The PDK used here is IHP SG13G2 with a modified .lib file: the timing, capacitance and power values were changed, while the .lef, .gds and wire RC files are unchanged. All results below are for the modified .lib, and differ from what the original PDK gives.

<file path="src/rtl/jtframe_z80_romslot.sv">
// ---------------------------------------------------------------------------
// jtframe_z80_romslot: one-word ROM cache serving Z80 byte reads, refilled
// from SDRAM over a req/ack/dok handshake. Revision 1.0
// ---------------------------------------------------------------------------
`default_nettype none

module jtframe_z80_romslot #(
   parameter int AW = 15
) (
   input  logic          clk,
   input  logic          rst_n,
   input  logic          rom_cs,
   input  logic [AW-1:0] rom_addr,
   output logic [7:0]    rom_data,
   output logic          rom_ok,
   input  logic          flush,
   output logic          sdram_req,
   output logic [AW-2:0] sdram_addr,
   input  logic          sdram_ack,
   input  logic          sdram_dok,
   input  logic [15:0]   sdram_data,
   output logic [15:0]   miss_cnt
);

   typedef enum logic [1:0] {
      S_IDLE = 2'd0,
      S_REQ  = 2'd1,
      S_WAIT = 2'd2
   } state_t;

   state_t        r_state;
   logic [15:0]   r_word;
   logic [AW-2:0] r_tag;
   logic          r_valid;
   logic          r_drop;
   logic          r_req;
   logic [AW-2:0] r_addr;
   logic [15:0]   r_cnt;
   logic          w_hit;

   assign w_hit      = r_valid && (r_tag == rom_addr[AW-1:1]);
   assign rom_ok     = rom_cs && w_hit;
   assign rom_data   = rom_addr[0] ? r_word[15:8] : r_word[7:0];
   assign sdram_req  = r_req;
   assign sdram_addr = r_addr;
   assign miss_cnt   = r_cnt;

   always_ff @(posedge clk or negedge rst_n) begin
      if (!rst_n) begin
         r_state <= S_IDLE;
         r_word  <= 16'h0000;
         r_tag   <= '0;
         r_valid <= 1'b0;
         r_drop  <= 1'b0;
         r_req   <= 1'b0;
         r_addr  <= '0;
         r_cnt   <= 16'h0000;
      end else begin
         if (flush) r_valid <= 1'b0;
         case (r_state)
            S_IDLE: begin
               if (rom_cs && !w_hit && !flush) begin
                  r_state <= S_REQ;
                  r_req   <= 1'b1;
                  r_addr  <= rom_addr[AW-1:1];
                  r_drop  <= 1'b0;
                  if (r_cnt != 16'hFFFF) r_cnt <= r_cnt + 16'd1;
               end
            end
            S_REQ: begin
               if (flush) r_drop <= 1'b1;
               if (sdram_ack) begin
                  r_req <= 1'b0;
                  // ack and dok together complete the fetch without visiting WAIT
                  if (sdram_dok) begin
                     r_word  <= sdram_data;
                     r_tag   <= r_addr;
                     r_valid <= !(r_drop || flush);
                     r_state <= S_IDLE;
                  end else begin
                     r_state <= S_WAIT;
                  end
               end
            end
            S_WAIT: begin
               if (flush) r_drop <= 1'b1;
               if (sdram_dok) begin
                  r_word  <= sdram_data;
                  r_tag   <= r_addr;
                  r_valid <= !(r_drop || flush);
                  r_state <= S_IDLE;
               end
            end
            default: begin
               r_state <= S_IDLE;
               r_req   <= 1'b0;
            end
         endcase
      end
   end

endmodule

`default_nettype wire

</file>
<file path="config.mk">
export PLATFORM = ihp-sg13g2
export DESIGN_NAME = jtframe_z80_romslot
export DESIGN_NICKNAME = d
export VERILOG_FILES = /design/src/rtl/jtframe_z80_romslot.sv
export SDC_FILE = /design/constraint.sdc
export NUM_CORES = 1
export LEC_CHECK = 0
export ABC_AREA = 1
export BUFFER_PORTS_ARGS = -buffer_cell sg13g2_buf_4
export CORE_MARGIN = 30
export CORE_UTILIZATION = 55
export CTS_BUF_LIST = sg13g2_buf_8
export CTS_CLUSTER_SIZE = 6
export DETAILED_ROUTE_END_ITERATION = 10
export LIB_FILES = /design/modified/sg13g2_stdcell_typ_1p20V_25C.lib
export PLACE_DENSITY = 0.88
export SLEW_MARGIN = 20
export SYNTH_ARGS = -nofsm -noshare
export SYNTH_HDL_FRONTEND = slang
export SYNTH_SLANG_ARGS = --single-unit
</file>
<file path="constraint.sdc">
create_clock -name clk -period 1.08 [get_ports clk]
set_clock_uncertainty 0.05 [all_clocks]
set_input_delay 0.108 -clock clk [delete_from_list [all_inputs] [get_ports clk]]
set_output_delay 0.108 -clock clk [all_outputs]
set_load 0.005 [all_outputs]
</file>
<file path="ihp-sg13g2_excerpts/config.mk">
# Excerpt of ihp-sg13g2/config.mk
# A value set with ?= is a default, which the design's own settings replace.
export DONT_USE_CELLS += \
sg13g2_lgcp_1 \
sg13g2_sighold \
sg13g2_slgcp_1 \
sg13g2_dfrbp_2
export IO_PLACER_V ?= Metal2
export IO_PLACER_H ?= Metal3
export CORE_MARGIN ?= 17.5
export PLACE_DENSITY ?= 0.65
export MIN_ROUTING_LAYER    ?= Metal2
export MAX_ROUTING_LAYER    ?= Metal5
</file>
<file path="ihp-sg13g2_excerpts/tech.lef">
# Excerpt of ihp-sg13g2/lef/sg13g2_tech.lef
LAYER Metal1
  TYPE ROUTING ;
  DIRECTION HORIZONTAL ;
  PITCH 0.42 ;
  WIDTH 0.16 ;
END Metal1
LAYER Metal2
  TYPE ROUTING ;
  DIRECTION VERTICAL ;
  PITCH 0.48 ;
  WIDTH 0.20 ;
END Metal2
LAYER Metal3
  TYPE ROUTING ;
  DIRECTION HORIZONTAL ;
  PITCH 0.42 ;
  WIDTH 0.20 ;
END Metal3
LAYER Metal4
  TYPE ROUTING ;
  DIRECTION VERTICAL ;
  PITCH 0.48 ;
  WIDTH 0.20 ;
END Metal4
LAYER Metal5
  TYPE ROUTING ;
  DIRECTION HORIZONTAL ;
  PITCH 0.42 ;
  WIDTH 0.20 ;
END Metal5
# Excerpt of ihp-sg13g2/lef/sg13g2_stdcell.lef
SITE CoreSite
  CLASS CORE ;
  SIZE 0.48 BY 3.78 ;
END CoreSite
</file>
<file path="ihp-sg13g2_excerpts/setRC.tcl">
# Excerpt of ihp-sg13g2/setRC.tcl
# kohm/um and pF/um, for estimates until the routed wires are extracted.
set_layer_rc -layer Metal2 -resistance 2.53519E-03 -capacitance 1.69121E-04
set_layer_rc -layer Metal3 -resistance 1.54329E-03 -capacitance 1.82832E-04
set_layer_rc -layer Metal4 -resistance 6.31424E-04 -capacitance 1.66454E-04
set_layer_rc -layer Metal5 -resistance 6.84051E-04 -capacitance 8.57431E-05
set_wire_rc -signal -resistance 2.07259E-03 -capacitance 1.73072E-04
set_wire_rc -clock -resistance 2.48603E-03 -capacitance 1.44812E-04
</file>
<file path="ihp-sg13g2_excerpts/modified/cells.lib">
/* modified .lib: these are not the original PDK's values */
/* Excerpt of the modified library that the flow read. Cells: for some kinds of gate, the type with
   the most instances after synthesis of run 1. Some cells of the worst setup path after layout of
   run 1 are included. Some of that path's arcs have their delay table, with only the index points
   near the path's slews and loads. Further tables are examples, with their first few index points
   only. Everything else is left out. */
/* /design/modified/sg13g2_stdcell_typ_1p20V_25C.lib (modified) */
library (sg13g2_stdcell_typ_1p20V_25C) {
  delay_model : table_lookup;
  capacitive_load_unit (1,pf);
  leakage_power_unit : "1pW";
  time_unit : "1ns";
  voltage_unit : "1V";
  nom_voltage : 1.2;
  power_lut_template (POWER_7x7ds1) {
    variable_1 : input_transition_time;
    variable_2 : total_output_net_capacitance;
  }
  lu_table_template (TIMING_DELAY_7x7ds1) {
    variable_1 : input_net_transition;
    variable_2 : total_output_net_capacitance;
  }
  power_lut_template (passive_POWER_7x1ds1) {
    variable_1 : input_transition_time;
  }
  cell (sg13g2_a21oi_1) {
    area : 9.072;
    cell_leakage_power : 255.284;
    pin (Y) {
      direction : "output";
      function : "!((A1*A2)+B1)";
      max_capacitance : 0.3;
      timing () {
        related_pin : "A1";
        timing_sense : negative_unate;
        timing_type : combinational;
        cell_rise (TIMING_DELAY_7x7ds1) {
          index_1 ("0.0186, 0.0966");
          index_2 ("0.001, 0.0234");
          values ( \
            "0.0295534, 0.112583", \
            "0.0457681, 0.133032" \
          );
        }
      }
    }
    pin (A1) {
      direction : "input";
      capacitance : 0.00325503;
    }
    pin (A2) {
      direction : "input";
      capacitance : 0.00329345;
    }
    pin (B1) {
      direction : "input";
      capacitance : 0.00310855;
    }
  }
  cell (sg13g2_and2_1) {
    area : 9.072;
    cell_leakage_power : 170.636;
    pin (X) {
      direction : "output";
      function : "(A*B)";
      max_capacitance : 0.3;
    }
    pin (A) {
      direction : "input";
      capacitance : 0.0019832;
    }
    pin (B) {
      direction : "input";
      capacitance : 0.00197817;
    }
  }
  cell (sg13g2_and3_1) {
    area : 12.7008;
    pin (X) {
      direction : "output";
      function : "(A*B*C)";
      max_capacitance : 0.3;
      timing () {
        related_pin : "A";
        timing_sense : positive_unate;
        timing_type : combinational;
        cell_rise (TIMING_DELAY_7x7ds1) {
          index_1 ("0.0186, 0.0966");
          index_2 ("0.001, 0.0234");
          values ( \
            "0.0539402, 0.0993048", \
            "0.07302, 0.118691" \
          );
        }
      }
    }
    pin (A) {
      direction : "input";
      capacitance : 0.00197786;
    }
    pin (B) {
      direction : "input";
      capacitance : 0.00196124;
    }
    pin (C) {
      direction : "input";
      capacitance : 0.00196753;
    }
  }
  cell (sg13g2_buf_1) {
    area : 7.2576;
    cell_leakage_power : 265.864;
    pin (X) {
      direction : "output";
      function : "A";
      max_capacitance : 0.3;
    }
    pin (A) {
      direction : "input";
      capacitance : 0.00183335;
    }
  }
  cell (sg13g2_buf_2) {
    area : 9.072;
    pin (X) {
      direction : "output";
      function : "A";
      max_capacitance : 0.6;
      timing () {
        related_pin : "A";
        timing_sense : positive_unate;
        timing_type : combinational;
        cell_fall (TIMING_DELAY_7x7ds1) {
          index_1 ("0.0186, 0.0966, 0.174");
          index_2 ("0.001, 0.0468");
          values ( \
            "0.0476172, 0.095603", \
            "0.0759164, 0.124916", \
            "0.094522, 0.145007" \
          );
        }
      }
    }
    pin (A) {
      direction : "input";
      capacitance : 0.0021216;
    }
  }
  cell (sg13g2_dfrbpq_1) {
    area : 48.9888;
    cell_leakage_power : 893.403;
    pin (Q) {
      direction : "output";
      function : "IQ";
      max_capacitance : 0.3;
    }
    pin (CLK) {
      direction : "input";
      capacitance : 0.00221574;
      internal_power () {
        rise_power (passive_POWER_7x1ds1) {
          index_1 ("0.0186, 0.0966");
          values ( \
            "0.00839557, 0.00810198" \
          );
        }
      }
    }
    pin (D) {
      direction : "input";
      capacitance : 0.0011357;
    }
    pin (RESET_B) {
      direction : "input";
      capacitance : 0.00406933;
    }
    ff (IQ,IQN) {
      clear : "RESET_B'";
      clocked_on : "CLK";
      next_state : "D";
    }
  }
  cell (sg13g2_dfrbpq_2) {
    area : 50.8032;
    pin (Q) {
      direction : "output";
      function : "IQ";
      max_capacitance : 0.6;
      timing () {
        related_pin : "CLK";
        timing_sense : non_unate;
        timing_type : rising_edge;
        cell_rise (TIMING_DELAY_7x7ds1) {
          index_1 ("0.0186, 0.0966");
          index_2 ("0.001, 0.0468, 0.078");
          values ( \
            "0.0870891, 0.124407, 0.147058", \
            "0.106615, 0.143928, 0.166562" \
          );
        }
      }
    }
    pin (CLK) {
      direction : "input";
      capacitance : 0.00222325;
    }
    pin (D) {
      direction : "input";
      capacitance : 0.00113862;
    }
    pin (RESET_B) {
      direction : "input";
      capacitance : 0.00410458;
    }
    ff (IQ,IQN) {
      clear : "RESET_B'";
      clocked_on : "CLK";
      next_state : "D";
    }
  }
  cell (sg13g2_inv_1) {
    area : 5.4432;
    cell_leakage_power : 144.277;
    pin (Y) {
      direction : "output";
      function : "!(A)";
      max_capacitance : 0.3;
      timing () {
        related_pin : "A";
        timing_sense : negative_unate;
        timing_type : combinational;
        cell_rise (TIMING_DELAY_7x7ds1) {
          index_1 ("0.0186, 0.0966");
          index_2 ("0.001, 0.0234, 0.039");
          values ( \
            "0.0119275, 0.0492402, 0.0743195", \
            "0.0231034, 0.0738798, 0.0999584" \
          );
        }
      }
    }
    pin (A) {
      direction : "input";
      capacitance : 0.00220794;
    }
  }
  cell (sg13g2_mux2_1) {
    area : 18.144;
    cell_leakage_power : 564.116;
    pin (X) {
      direction : "output";
      function : "(!S*A0)+(S*A1)";
      max_capacitance : 0.3;
      timing () {
        related_pin : "A0";
        timing_sense : positive_unate;
        timing_type : combinational;
        cell_rise (TIMING_DELAY_7x7ds1) {
          index_1 ("0.0186, 0.0966, 0.174");
          index_2 ("0.001, 0.0234");
          values ( \
            "0.0482127, 0.0913093", \
            "0.0698852, 0.113185", \
            "0.0846331, 0.128478" \
          );
        }
      }
      internal_power () {
        related_pin : "S";
        rise_power (POWER_7x7ds1) {
          index_1 ("0.0186, 0.0966");
          index_2 ("0.001, 0.0234, 0.039");
          values ( \
            "0.00862293, 0.0089845, 0.00901063", \
            "0.00853616, 0.00887939, 0.00893487" \
          );
        }
      }
    }
    pin (A0) {
      direction : "input";
      capacitance : 0.00258591;
    }
    pin (A1) {
      direction : "input";
      capacitance : 0.00268269;
    }
    pin (S) {
      direction : "input";
      capacitance : 0.00469679;
    }
  }
  cell (sg13g2_nand2_1) {
    area : 7.2576;
    cell_leakage_power : 103.994;
    pin (Y) {
      direction : "output";
      function : "!(A*B)";
      max_capacitance : 0.3;
    }
    pin (A) {
      direction : "input";
      capacitance : 0.00230874;
    }
    pin (B) {
      direction : "input";
      capacitance : 0.0023825;
    }
  }
  cell (sg13g2_nand2_2) {
    area : 10.8864;
    pin (Y) {
      direction : "output";
      function : "!(A*B)";
      max_capacitance : 0.6;
      timing () {
        related_pin : "B";
        timing_sense : negative_unate;
        timing_type : combinational;
        cell_fall (TIMING_DELAY_7x7ds1) {
          index_1 ("0.0186, 0.0966");
          index_2 ("0.001, 0.0468, 0.078");
          values ( \
            "0.0332044, 0.131853, 0.19768", \
            "0.0567819, 0.168451, 0.234987" \
          );
        }
      }
    }
    pin (A) {
      direction : "input";
      capacitance : 0.0044733;
    }
    pin (B) {
      direction : "input";
      capacitance : 0.0045705;
    }
  }
  cell (sg13g2_nor2_1) {
    area : 7.2576;
    cell_leakage_power : 106.142;
    pin (Y) {
      direction : "output";
      function : "!(A+B)";
      max_capacitance : 0.3;
    }
    pin (A) {
      direction : "input";
      capacitance : 0.0022501;
    }
    pin (B) {
      direction : "input";
      capacitance : 0.0021601;
    }
  }
  cell (sg13g2_nor3_2) {
    area : 16.3296;
    pin (Y) {
      direction : "output";
      function : "!(A+B+C)";
      max_capacitance : 0.6;
      timing () {
        related_pin : "C";
        timing_sense : negative_unate;
        timing_type : combinational;
        cell_rise (TIMING_DELAY_7x7ds1) {
          index_1 ("0.0186, 0.0966, 0.174, 0.3294");
          index_2 ("0.001, 0.0468");
          values ( \
            "0.0384273, 0.210427", \
            "0.0577077, 0.234756", \
            "0.0695466, 0.260162", \
            "0.085812, 0.309431" \
          );
        }
      }
    }
    pin (A) {
      direction : "input";
      capacitance : 0.00426217;
    }
    pin (B) {
      direction : "input";
      capacitance : 0.00425633;
    }
    pin (C) {
      direction : "input";
      capacitance : 0.00412317;
    }
  }
  cell (sg13g2_o21ai_1) {
    area : 9.072;
    cell_leakage_power : 290.006;
    pin (Y) {
      direction : "output";
      function : "!((A1+A2)*B1)";
      max_capacitance : 0.3;
      timing () {
        related_pin : "A2";
        timing_sense : negative_unate;
        timing_type : combinational;
        cell_fall (TIMING_DELAY_7x7ds1) {
          index_1 ("0.0966, 0.174, 0.3294");
          index_2 ("0.0234, 0.039");
          values ( \
            "0.0961824, 0.133241", \
            "0.112662, 0.151477", \
            "0.139199, 0.182688" \
          );
        }
      }
      internal_power () {
        related_pin : "B1";
        rise_power (POWER_7x7ds1) {
          index_1 ("0.0186, 0.0966, 0.174");
          index_2 ("0.001, 0.0234, 0.039");
          values ( \
            "0.00132913, 0.00173218, 0.0017262", \
            "0.00120876, 0.00154695, 0.00157753", \
            "0.00132513, 0.00143342, 0.00154043" \
          );
        }
      }
    }
    pin (A1) {
      direction : "input";
      capacitance : 0.00256238;
    }
    pin (A2) {
      direction : "input";
      capacitance : 0.00253886;
    }
    pin (B1) {
      direction : "input";
      capacitance : 0.00243932;
    }
  }
  cell (sg13g2_xnor2_1) {
    area : 14.5152;
    cell_leakage_power : 409.011;
    pin (Y) {
      direction : "output";
      function : "!(A^B)";
      max_capacitance : 0.3;
      timing () {
        related_pin : "A";
        timing_sense : non_unate;
        timing_type : combinational;
        cell_rise (TIMING_DELAY_7x7ds1) {
          index_1 ("0.0186, 0.0966, 0.174");
          index_2 ("0.001, 0.0234, 0.039");
          values ( \
            "0.027742, 0.0950716, 0.140937", \
            "0.0417883, 0.111477, 0.157528", \
            "0.0505141, 0.125647, 0.172096" \
          );
        }
      }
    }
    pin (A) {
      direction : "input";
      capacitance : 0.00489096;
    }
    pin (B) {
      direction : "input";
      capacitance : 0.00442683;
    }
  }
}
</file>
Results with the modified .lib:
==> Word-level counts from Yosys, hierarchy flattened <==
Index checks and enable logic that the tools add are counted.
{ "word_totals": {"out_inout_bits": 40, "register_bits": 65, "in_bits": 37} }
{ "op_classes": {"eq_ne": 8, "add_sub_neg": 1, "reduce_logical": 18, "muxes": 22, "bitwise_logic": 1} }
{ "ops": {"columns": ["cell", "count"], "rows": [
  ["$mux 16", 2],
  ["$pmux 16 s2", 1],
  ["$mux 14", 2],
  ["$pmux 14 s2", 1],
  ["$add 16x1->16 const B", 1],
  ["$ne 16x16->1 const B", 1],
  ["$eq 14x14->1", 1],
  ["$reduce_and 3->1", 4],
  ["$mux 2", 4],
  ["$mux 8", 1],
  ["$mux 1", 7],
  ["$ne 2x2->1 const B", 3],
  ["$pmux 2 s3", 1],
  ["$logic_and 1x1->1", 4],
  ["$pmux 1 s2", 2],
  ["$reduce_and 2->1", 2],
  ["$reduce_bool 2->1", 2],
  ["$logic_not 1->1", 3],
  ["$pmux 1 s3", 1],
  ["$eq 2x1->1 const B", 1],
  ["$eq 2x2->1 const B", 1],
  ["$logic_not 2->1", 1],
  ["$ne 2x1->1 const B", 1],
  ["$reduce_or 2->1", 1],
  ["2 further kinds", 2]
]} }

==> Logic depth before layout (Yosys ltp) <==
Gate-level depths: netlist of run 1.
{ "depth": {"ltp_word": 7, "mapped_depth": 14, "depth_no_buf": 12} }

==> Worst setup path after synthesis of run 1 <==
OpenSTA, ideal clock, no wires.
{ "synth_timing": {"kind": "reg-to-reg", "from": "register r_cnt[2] (netlist: miss_cnt[2])", "to": "register r_cnt[0] (netlist: miss_cnt[0])", "setup_ns": 0.060, "setup_slack_ns": 0.087, "period_less_slack_ns": 0.993, "path_stages_with_launch": 11, "arrival_ns": 0.883, "path_cell_list": "dfrbpq_1 > inv_1 > nor4_2 > nand3_1 > nor3_2 > and3_1 > nand3_1 > nor3_2 > o21ai_1 > buf_4 > xnor2_1"} }
{ "synth_via": {"elab_chain_len": 2} }
{ "synth_rtl": {"columns": ["item", "line", "rtl"], "rows": [
  ["start: declaration", "38", "logic [15:0] r_cnt;"],
  ["start signal: assignment", "67", "if (r_cnt != 16'hFFFF) r_cnt <= r_cnt + 16'd1;"],
  ["$ne 16x16->1", "67", null],
  ["$reduce_and 3->1 (no line)", null, null]
]} }
Every way passes these cells.
A chain may end at the register's enable or synchronous reset.

==> Final worst setup path of run 1 <==
{ "layout_timing": {"from": "register r_cnt[0] (netlist: miss_cnt[0])", "to": "register r_cnt[12] (netlist: miss_cnt[12])"} }
{ "layout_via": {"elab_chain_len": 2, "elab_cells_between_ends": 3} }
{ "layout_rtl": {"columns": ["item"], "rows": [
  ["branches (longest 2 deep; another with $add 16x1->16)"]
]} }
Parallel ways; which one is timed is not known.

==> The excerpt's cells in the synthesized netlist of run 1 <==
{ "synth_cell_usage": {"columns": ["cell", "count", "area_um2"], "rows": [
  ["dfrbpq_1", 65, 3184.3],
  ["inv_1", 43, 234.1],
  ["o21ai_1", 35, 317.5],
  ["mux2_1", 33, 598.8],
  ["nand2_1", 24, 174.2],
  ["nor2_1", 22, 159.7],
  ["xnor2_1", 16, 232.2],
  ["a21oi_1", 15, 136.1],
  ["buf_1", 8, 58.1],
  ["nor3_2", 3, 49.0],
  ["and2_1", 3, 27.2],
  ["and3_1", 2, 25.4],
  ["nand2_2", 1, 10.9],
  ["other types (11)", 25, 295.6],
  ["all cells", 295, 5503.0]
]} }

==> Cell delays on the worst setup path of the routed design of run 1 <==
Extracted parasitics: loads include the wires, and delays are computed at the effective capacitance, not at the whole load.
{ "layout_launch": {"kind": "reg-to-reg", "launch_clk_at_ns": 0.1483} }
{ "layout_path_arcs": {"columns": ["cell", "pins", "edges", "input_wire_delay_ns", "input_slew_ns", "fanout", "load_cap_pF", "cell_delay_ns"], "rows": [
  ["dfrbpq_2", "CLK -> Q", "rise -> rise", 0.0000, 0.0186, 2, 0.0112, 0.0953],
  ["nand2_2", "B -> Y", "rise -> fall", 0.0002, 0.0191, 2, 0.0104, 0.0535],
  ["nor4_2", "D -> Y", "fall -> rise", 0.0001, 0.0416, 2, 0.0059, 0.0825],
  ["nand3_1", "A -> Y", "rise -> fall", 0.0000, 0.0923, 1, 0.0026, 0.0780],
  ["buf_2", "A -> X", "fall -> fall", 0.0000, 0.0583, 3, 0.0133, 0.0749],
  ["nor3_2", "C -> Y", "fall -> rise", 0.0002, 0.0261, 2, 0.0099, 0.0737],
  ["and3_1", "A -> X", "rise -> rise", 0.0001, 0.0789, 2, 0.0102, 0.0875],
  ["nand3_1", "A -> Y", "rise -> fall", 0.0001, 0.0352, 2, 0.0092, 0.0991],
  ["nor3_2", "C -> Y", "fall -> rise", 0.0001, 0.0967, 3, 0.0142, 0.1086],
  ["o21ai_1", "A2 -> Y", "rise -> fall", 0.0002, 0.1064, 6, 0.0329, 0.1207],
  ["o21ai_1", "A2 -> Y", "fall -> rise", 0.0005, 0.1155, 1, 0.0042, 0.0666]
]} }
{ "layout_capture": {"arrival_ns": 1.0902, "t_required_ns": 1.1142, "setup_slack_ns": 0.0240} }

Results with the modified .lib:
==> out/metrics.yaml, run 1 <==
io_buffers: 76
ff_latch_area_mm2: 0.00320
numCtsBuffers: 17
placed_area_mm2: 0.00679
peakVddDrop_v: 0.00866
crit_arrival_ps: 1090
h-tree-depth: 4
coreArea_mm2: 0.00977
postCtsHoldBufs: 0
syn_nets: 332
hold_viol: 0
wl_per_cell_um: 26.4
syn_inst: 295
antenna_found_initial: 0
die_w_um: 160
rsz0062_at_grt: "yes"
cp-end-kind: "flip-flop"
clock_sinks: 65
wl_metal3_mm: 4.76
drt-metal2-wl_mm: 6.64
vias: 2560
hold_slack_ps: 22.5
cts-root-buf: "buf_8"
synth-seq-area-share_pct: 57.9
num_antenna_cells: 0
p_per_area_mw_per_mm2: 877
finalNetCount: 468
syn_area_mm2: 0.00550
grtUsageTotal_pct: 6.19
fin_crit_sh_pct: 97.8
gp_congestion: 0.520
std_cell_rows: 26
final_area_mm2: 0.00745
crit_path_max_fanout: 6
path_class: "reg -> reg"
drv_cap: 0
synth-seq-cells: 65
taps: 0
outcome: "finished with violations"
avgSynthCellArea_um2: 18.7
die_y_um: 160
grt_pass1_vias: 2594
fmax_mhz: 947
drt-pass1-iter-count: 4
drtIter0Drc: 242
cts_tree: "built"
finalSetupViolCount: 0
fillCellCount: 399
worst_ep_required_time_ps: 1110
min_period_ps: 1060
initial_utilization_pct: 56.4
io_pins: 77
drc: 0
worst_slew_pin_slew_ps: 205
relSlewSlack_pct: 91.8
drv_slew: 0
hp-class: "in -> reg"
areaGrowthSynthToFinish_pct: 35.3
ant_nets: 0
dr_wl_metal4_um: 303
leakagePower_nw: 374
grt_max_degree: 17
cp-start-kind: "flip-flop"
dpl.hpwl_mm: 9.18
multi_input_area_mm2: 0.00202
clkSlewWorstSetupHoldPaths_ps: 20
wirelength_mm: 11.7
dieArea_mm2: 0.0256
grt_pass1_wl_mm: 17.8
viasPerCell: 5.77
ys_warn_count: 1
drive_above_1_share_pct: 27.7
drv_fanout: 1
failed_checks: "fanout limit"
insertion_delay_ps: 150
clk_path_buf_depth: 2
grt_overflow: 0
yosysUniqueCellTypes: 24
==> state kept, by name, summed over array words and instances, names as in the netlist <==
| signal | flops |
|---|---|
| sdram_addr | 14 |
| sdram_req | 1 |
| r_state | 2 |
| r_valid | 1 |
| r_tag | 14 |
| r_drop | 1 |
| r_word | 16 |
| miss_cnt | 16 |
==> critical path: stages, from the launching register on <==
cell and delay, ps:
dfrbpq_2 100, nand2_2 50, nor4_2 80, nand3_1 80
buf_2 70, nor3_2 70, and3_1 90, nand3_1 100
nor3_2 110, o21ai_1 120, o21ai_1 70
==> layer usage <==
| layer | GRT usage [%] | share of wire, % |
|---|---|---|
| Metal4 | 0 | 2.6 |
| Metal2 | 16.9 | 57 |
| Metal5 | 0 | 0 |
| Metal3 | 8.81 | 41 |
==> cells in the mapped netlist <==
cell type	n	area [um^2]
buf_1	8	58.1
nand3b_1	1	12.7
nand2_1	24	174
xnor2_1	16	232
and2_1	3	27.2
and3_1	2	25.4
nor2_2	1	10.9
buf_4	2	29.0
xor2_1	2	29.0
inv_1	43	234
nand2_2	1	10.9
a22oi_1	3	32.5
nor3_1	2	18.1
nor2_1	22	160
nor4_1	2	21.8
a21oi_1	15	136
o21ai_1	35	318
inv_2	2	14.5
dfrbpq_1	65	3180
nor4_2	2	43.5
a221oi_1	2	29.0
mux2_1	33	599
nor3_2	3	49.0
nand3_1	6	54.4
==> cell usage in the layout (no fill, tap or decap) <==
cell type / Yosys / final
a21oi_1: 15 / 13
a21oi_2: 0 / 2
a221oi_1: 2 / 2
a22oi_1: 3 / 3
and2_1: 3 / 3
and3_1: 2 / 2
buf_1: 8 / 44
buf_2: 0 / 6
buf_4: 2 / 76
buf_8: 0 / 18
dfrbpq_1: 65 / 59
dfrbpq_2: 0 / 6
inv_1: 43 / 56
inv_2: 2 / 4
mux2_1: 33 / 33
nand2_1: 24 / 22
nand2_2: 1 / 3
nand3_1: 6 / 6
nand3b_1: 1 / 1
nor2_1: 22 / 21
nor2_2: 1 / 2
nor3_1: 2 / 2
nor3_2: 3 / 3
nor4_1: 2 / 1
nor4_2: 2 / 3
o21ai_1: 35 / 35
xnor2_1: 16 / 16
xor2_1: 2 / 2
==> metrics by stage <==
| step | utilization, % | std cells | total power [mW] | worst slack (ps) | setup TNS [ps] |
|---|---|---|---|---|---|
| 3_5_place_dp | 69.5 | 397 | 5.17 | -75.6 | -868 |
| 5_1_grt | 76.3 | 444 | 6.89 | -53.2 | -479 |
| 4_1_cts | 74.9 | 434 | 6.56 | 10.6 | 0 |
| 6_report | 76.3 | 444 | 6.53 | 24.0 | 0 |
| 2_1_floorplan | - | 295 | 4.36 | 87.0 | 0 |
| 3_3_place_gp | 69.5 | 397 | 5.08 | 27.2 | 0 |
==> area by class of cell <==
class	instances	area share, %
multi-input combinational	175	27.1
clock inverter	15	1.10
clock buffer	17	5.38
sequential	65	42.9
inverter	45	3.39
timing repair buffer	127	20.2
==> cells by family (layout without fill, tap and decap cells) <==
logic type	Yosys count	count (layout)	share of synthesized area, %
buf+inv	55	204	6.10
flops	65	65	57.9
compound gates	55	55	9.36
xor+xnor	18	18	4.75
simple gates	69	69	11.0
mux	33	33	10.9
==> final timing paths <==
path                               from             end  slack [ps]  depth (start not counted)
max                         miss_cnt[0]    miss_cnt[12]          20                         10
min                        rom_addr[13]  sdram_addr[12]          20                          3
max reg2reg                 miss_cnt[0]    miss_cnt[12]          20                         10
min reg2reg                 miss_cnt[4]     miss_cnt[4]          90                          1
max in group asynchronous         rst_n   sdram_addr[6]         620                          3
min in group asynchronous         rst_n     miss_cnt[5]         150                          2
==> repair_timing <==
item	4_1_cts	5_1_grt
pin swaps	1	12
setup buffers	5	10
gates resized for setup	2	18
setup endpoints to repair	4	32
==> power by group <==
| part | switching [mW] | internal [mW] |
|---|---|---|
| combinational | 0.681 | 0.809 |
| clock | 0.586 | 0.760 |
| sequential | 0.318 | 3.38 |
Power figures use the tool's default switching activity.
==> inputs of run 2 (changes only) <==
--- a/config.mk
+++ b/config.mk
@@ -13,7 +13,7 @@
 export CTS_CLUSTER_SIZE = 6
 export DETAILED_ROUTE_END_ITERATION = 10
 export LIB_FILES = /design/modified/sg13g2_stdcell_typ_1p20V_25C.lib
-export PLACE_DENSITY = 0.88
+export PLACE_DENSITY = 0.84
 export SLEW_MARGIN = 20
 export SYNTH_ARGS = -nofsm -noshare
 export SYNTH_HDL_FRONTEND = slang
==> constraint.sdc (replaced) <==
create_clock -name clk -period 1.08 [get_ports clk]
set_clock_uncertainty 0.05 [all_clocks]
set_input_delay 0.108 -clock clk [delete_from_list [all_inputs] [get_ports clk]]
set_output_delay 0.108 -clock clk [all_outputs]
set_load 0.1 [all_outputs]
Results with the modified .lib:
==> run 2 against run 1 <==
- the flow still finishes with violations (fanout limit)
- wire length is 0.54% higher
- cell count stayed put
- sequential power hardly changed
- clock power hardly changed
- first-iteration DRC count is 52% lower
- sequential share of layout area is 0.073 points higher
- largest cell class unchanged
- highest routed layer unchanged
==> out/metrics.yaml, run 2 (synthesis gave the netlist of run 1 again) <==
grt_max_degree: 17
drc: 0
dieArea_mm2: 0.0256
drt-pass1-iter-count: 4
mostFrequentLayoutCells: "75 x buf_4, 59 x dfrbpq_1, 55 x inv_1"
numCtsBuffers: 17
dpl.hpwl_mm: 9.58
viasPerCell: 5.54
wl_per_cell_um: 26.5
gp_congestion: 0.544
cp-end-kind: "flip-flop"
postCtsHoldBufs: 0
p_sw_mw: 3.18
drv_fanout: 1
die_y_um: 160
std_cell_rows: 26
drtIter0Drc: 115
p_comb_share_pct: 37.8
use_metal2_pct: 16.7
final_util_pct: 76.1
finalNetCount: 468
reg2reg_slack_ps: 1
failed_checks: "fanout limit"
hold_viol: 0
outcome: "finished with violations"
fin_crit_sh_pct: 99.9
p_int_mw: 4.97
crit_arrival_ps: 1120
clk_path_buf_depth: 2
h-tree-depth: 4
worst_slew_pin_slew_ps: 180
wirelength_mm: 11.8
wl_metal3_mm: 4.85
cts-root-buf: "buf_8"
taps: 0
io_pins: 77
use_metal3_pct: 9.35
top_usage_layer: "Metal2"
relSlewSlack_pct: 92.8
coreArea_mm2: 0.00977
die_w_um: 160
hp-class: "in -> reg"
grt_pass1_wl_mm: 17.9
cts_tree: "built"
clock_sinks: 65
min_period_ps: 1080
num_antenna_cells: 0
grtUsageTotal_pct: 6.32
cp-start-kind: "flip-flop"
dr_wl_metal4_um: 171
ant_nets: 0
placed_area_mm2: 0.00685
fin_total_pwr_mw: 8.15
worst_ep_required_time_ps: 1120
finalSetupViolCount: 0
rsz0062_at_grt: "yes"
grt_overflow: 0
p_seq_share_pct: 45.6
initial_utilization_pct: 56.4
drv_slew: 0
final_common_cell: "buf_4"
drv_cap: 0
switching_share_pct: 39.0
leakagePower_nw: 371
path_class: "reg -> reg"
clkSlewWorstSetupHoldPaths_ps: 20
p_per_area_mw_per_mm2: 1100
pwr-share-clk_pct: 16.7
vias: 2460
peakVddDrop_v: 0.0106
fmax_mhz: 927
antenna_found_initial: 0
io_buffers: 76
insertion_delay_ps: 160
use_metal4_pct: 0.104
drive_above_1_share_pct: 27.3
grt_pass1_vias: 2580
drt-metal2-wl_mm: 6.75
areaGrowthSynthToFinish_pct: 35.1
crit_path_max_fanout: 3
final_area_mm2: 0.00743
==> run 2: changes by cell type in the layout (fill, tap and decap cells not counted) <==
| cell | change |
|---|---|
| inv_2 | +1 |
| nand2_1 | +2 |
| nand2_2 | -2 |
| buf_4 | -1 |
| inv_1 | -1 |
| buf_1 | +1 |
==> run 2: final cells by class <==
type	instances	area [um^2]
Clock buffer	17	401
Fill cell	417	2330
Timing Repair Buffer	127	1490
Inverter	45	254
Sequential cell	65	3200
Clock inverter	15	81.6
Multi-Input combinational cell	175	2010
==> run 2: worst paths after layout <==
kind / from / endpoint / cells past startpoint
max: miss_cnt[2] / miss_cnt[3] / 11
min: rom_addr[13] / sdram_addr[12] / 3
max reg2reg: miss_cnt[2] / miss_cnt[3] / 11
min reg2reg: miss_cnt[8] / miss_cnt[8] / 1
max in group asynchronous: rst_n / r_tag[10] / 3
min in group asynchronous: rst_n / r_word[10] / 1
==> run 2: power groups by stage <==
stage	clock network (mW)	registers, mW	logic (mW)
3_3_place_gp	0	3.68	3.03
3_5_place_dp	0	3.72	3.08
2_1_floorplan	0	4.70	1.23
6_report	1.36	3.71	3.08
4_1_cts	1.39	3.71	3.09
5_1_grt	1.47	3.78	3.26
==> run 2: metal layers <==
metal	vias to the layer above	share of wire (%)
Metal5	-	0
Metal4	0	1.5
Metal3	37	41
Metal2	1112	57
Metal1	1311	-
==> run 2: per-stage QoR <==
| stage | hold slack (ps) | setup TNS (ps) | std cells | worst slack, ps |
|---|---|---|---|---|
| 6_report | 20.5 | 0 | 444 | 1.04 |
| 5_1_grt | 4.05 | -964 | 444 | -77.5 |
| 4_1_cts | 9.87 | 0 | 436 | 19.7 |
| 3_5_place_dp | 88.6 | 0 | 404 | 5.94 |
| 3_3_place_gp | 87.6 | 0 | 404 | 14.5 |
| 2_1_floorplan | 86.3 | -162 | 295 | -18.6 |
==> run 2: critical path, cell delays in order, from the launching register on <==
cell and delay (ps):
dfrbpq_2 90, inv_2 10, nor4_2 120, nand3_1 120, buf_1 80, nor3_2 60, and3_1 80, nand3_1 110
nor3_2 120, buf_2 100, a21oi_2 40, xnor2_1 50
==> run 2: what timing repair did <==
action,CTS,global route
endpoints found under the setup margin,0,26
setup buffers,0,9
resized for setup,0,10
endpoints found under the hold margin,0,0
==> inputs of run 3 (changes only) <==
--- a/config.mk
+++ b/config.mk
@@ -7,8 +7,10 @@
 export LEC_CHECK = 0
 export ABC_AREA = 1
 export BUFFER_PORTS_ARGS = -buffer_cell sg13g2_buf_4
+export CELL_PAD_IN_SITES_DETAIL_PLACEMENT = 2
+export CELL_PAD_IN_SITES_GLOBAL_PLACEMENT = 2
 export CORE_MARGIN = 30
-export CORE_UTILIZATION = 55
+export CORE_UTILIZATION = 37
 export CTS_BUF_LIST = sg13g2_buf_8
 export CTS_CLUSTER_SIZE = 6
 export DETAILED_ROUTE_END_ITERATION = 10
==> constraint.sdc (replaced) <==
create_clock -name clk -period 1 [get_ports clk]
set_clock_uncertainty 0.05 [all_clocks]
set_input_delay 0.1 -clock clk [delete_from_list [all_inputs] [get_ports clk]]
set_output_delay 0.1 -clock clk [all_outputs]
set_load 0.1 [all_outputs]
Results with the modified .lib:
==> run 3 against run 2 <==
- the flow finishes with violations (fanout limit, setup timing)
- fmax shrank 5.2%
- wire length grew 28%
- cell area grew 6.2%
- via count is 9.5% higher
- highest routed layer unchanged
==> out/metrics.yaml, run 3 (synthesis gave the netlist of run 1 again) <==
outcome: "finished with violations"
failed_checks: "fanout limit, setup timing"
path_class: "reg -> reg"
gp_congestion: 0.525
finalNetCount: 495
worst_slew_pin_slew_ps: 183
pwr-share-clk_pct: 17.0
clock_sinks: 65
vias: 2694
hp-class: "in -> reg"
leakagePower_nw: 781
clkSlewWorstSetupHoldPaths_ps: 20
p_sw_mw: 3.62
areaGrowthSynthToFinish_pct: 43.5
fin_tns_setup_ps: -2980
p_per_area_mw_per_mm2: 1150
coreArea_mm2: 0.0147
fin_total_pwr_mw: 9.06
cts_tree: "built"
viasPerCell: 5.72
hold_viol: 0
p_comb_share_pct: 38.7
crit_arrival_ps: 1180
grt_max_degree: 17
drv_cap: 0
dieArea_mm2: 0.0331
placed_area_mm2: 0.00695
rsz0062_at_grt: "yes"
final_area_mm2: 0.00790
ant_nets: 0
insertion_delay_ps: 160
mostFrequentLayoutCells: "75 x buf_4, 59 x buf_1, 58 x dfrbpq_1"
finalSetupViolCount: 33
drive_above_1_share_pct: 29.3
peakVddDrop_v: 0.00892
fin_crit_sh_pct: 114
drt-pass1-iter-count: 4
grt_pass1_vias: 2963
switching_share_pct: 40.0
drtIter0Drc: 170
die_w_um: 182
p_int_mw: 5.44
wirelength_mm: 15.1
final_util_pct: 53.8
grt_overflow: 0
drc: 0
taps: 0
hold_slack_ps: 15.9
drv_fanout: 1
antenna_found_initial: 0
io_pins: 77
num_antenna_cells: 0
io_buffers: 76
clk_path_buf_depth: 2
dpl.hpwl_mm: 10.8
relSlewSlack_pct: 92.7
drv_slew: 0
std_cell_rows: 32
die_y_um: 182
initial_utilization_pct: 37.5
cp-end-kind: "flip-flop"
min_period_ps: 1140
crit_path_max_fanout: 3
h-tree-depth: 4
cp-start-kind: "flip-flop"
final.setup.worst_slack_ps: -138
fillCellCount: 879
p_seq_share_pct: 44.3
cts-root-buf: "buf_8"
wl_per_cell_um: 32.1
final_common_cell: "buf_4"
numCtsBuffers: 17
fmax_mhz: 878
grt_pass1_wl_mm: 21.6
grtUsageTotal_pct: 5.86
worst_ep_required_time_ps: 1040
## run 3: cell type report
type / count / area (um^2) / share of cell area (%)
Clock inverter: 15 / 81.6 / 1.03
Inverter: 45 / 250 / 3.17
Multi-Input combinational cell: 175 / 2060 / 26.1
Timing Repair Buffer: 154 / 1910 / 24.2
Sequential cell: 65 / 3200 / 40.5
Clock buffer: 17 / 401 / 5.08
## run 3: path summary, 6_finish.rpt
check / from / end / slack (ps) / cells past startpoint
max in group asynchronous: rst_n / sdram_addr[12] / 250 / 4
worst min-delay path: rom_addr[1] / sdram_addr[0] / 20 / 3
worst max register to register: miss_cnt[0] / miss_cnt[14] / -140 / 11
min in group asynchronous: rst_n / miss_cnt[8] / 290 / 2
worst min register to register: miss_cnt[7] / miss_cnt[7] / 90 / 1
worst max-delay path: miss_cnt[0] / miss_cnt[14] / -140 / 11
## run 3: layer usage
metal | track usage, % | vias up | routed length, um
Metal5 | 0 | - | 0
Metal4 | 0 | 0 | 137
Metal3 | 8.52 | 30 | 5910
Metal2 | 15.7 | 1280 | 9070
Metal1 | - | 1384 | -
## run 3: power groups by stage
stage                     clock, mW  sequential, mW  combinational (mW)
after global placement            0            3.97                3.32
after detailed placement          0            4.01                3.39
after global routing           1.70            4.09                3.75
after CTS                      1.57            4.01                3.47
final                          1.54            4.01                3.51
after floorplan                   0            5.08                1.33
## run 3: timing repair
action,CTS,global route
setup endpoints to repair,33,34
pin swaps,6,7
hold endpoints to repair,1,5
hold buffers,1,5
gates resized for setup,8,27
setup buffers,8,12
## run 3: critical path, cell delays in order, from the launching register on
cell	delay, ps
dfrbpq_2	100
nand2_2	60
nor4_2	90
nand3_1	110
buf_2	80
buf_2	60
nor4_2	90
nand3_1	120
nor3_2	130
buf_1	90
nor2_1	40
nor2_1	60
## run 3: stage by stage
| step | cells | worst slack [ps] |
|---|---|---|
| after global placement | 416 | -90.4 |
| after CTS | 457 | -103 |
| after floorplan | 295 | -98.6 |
| final | 471 | -138 |
| after detailed placement | 416 | -145 |
| after global routing | 471 | -220 |
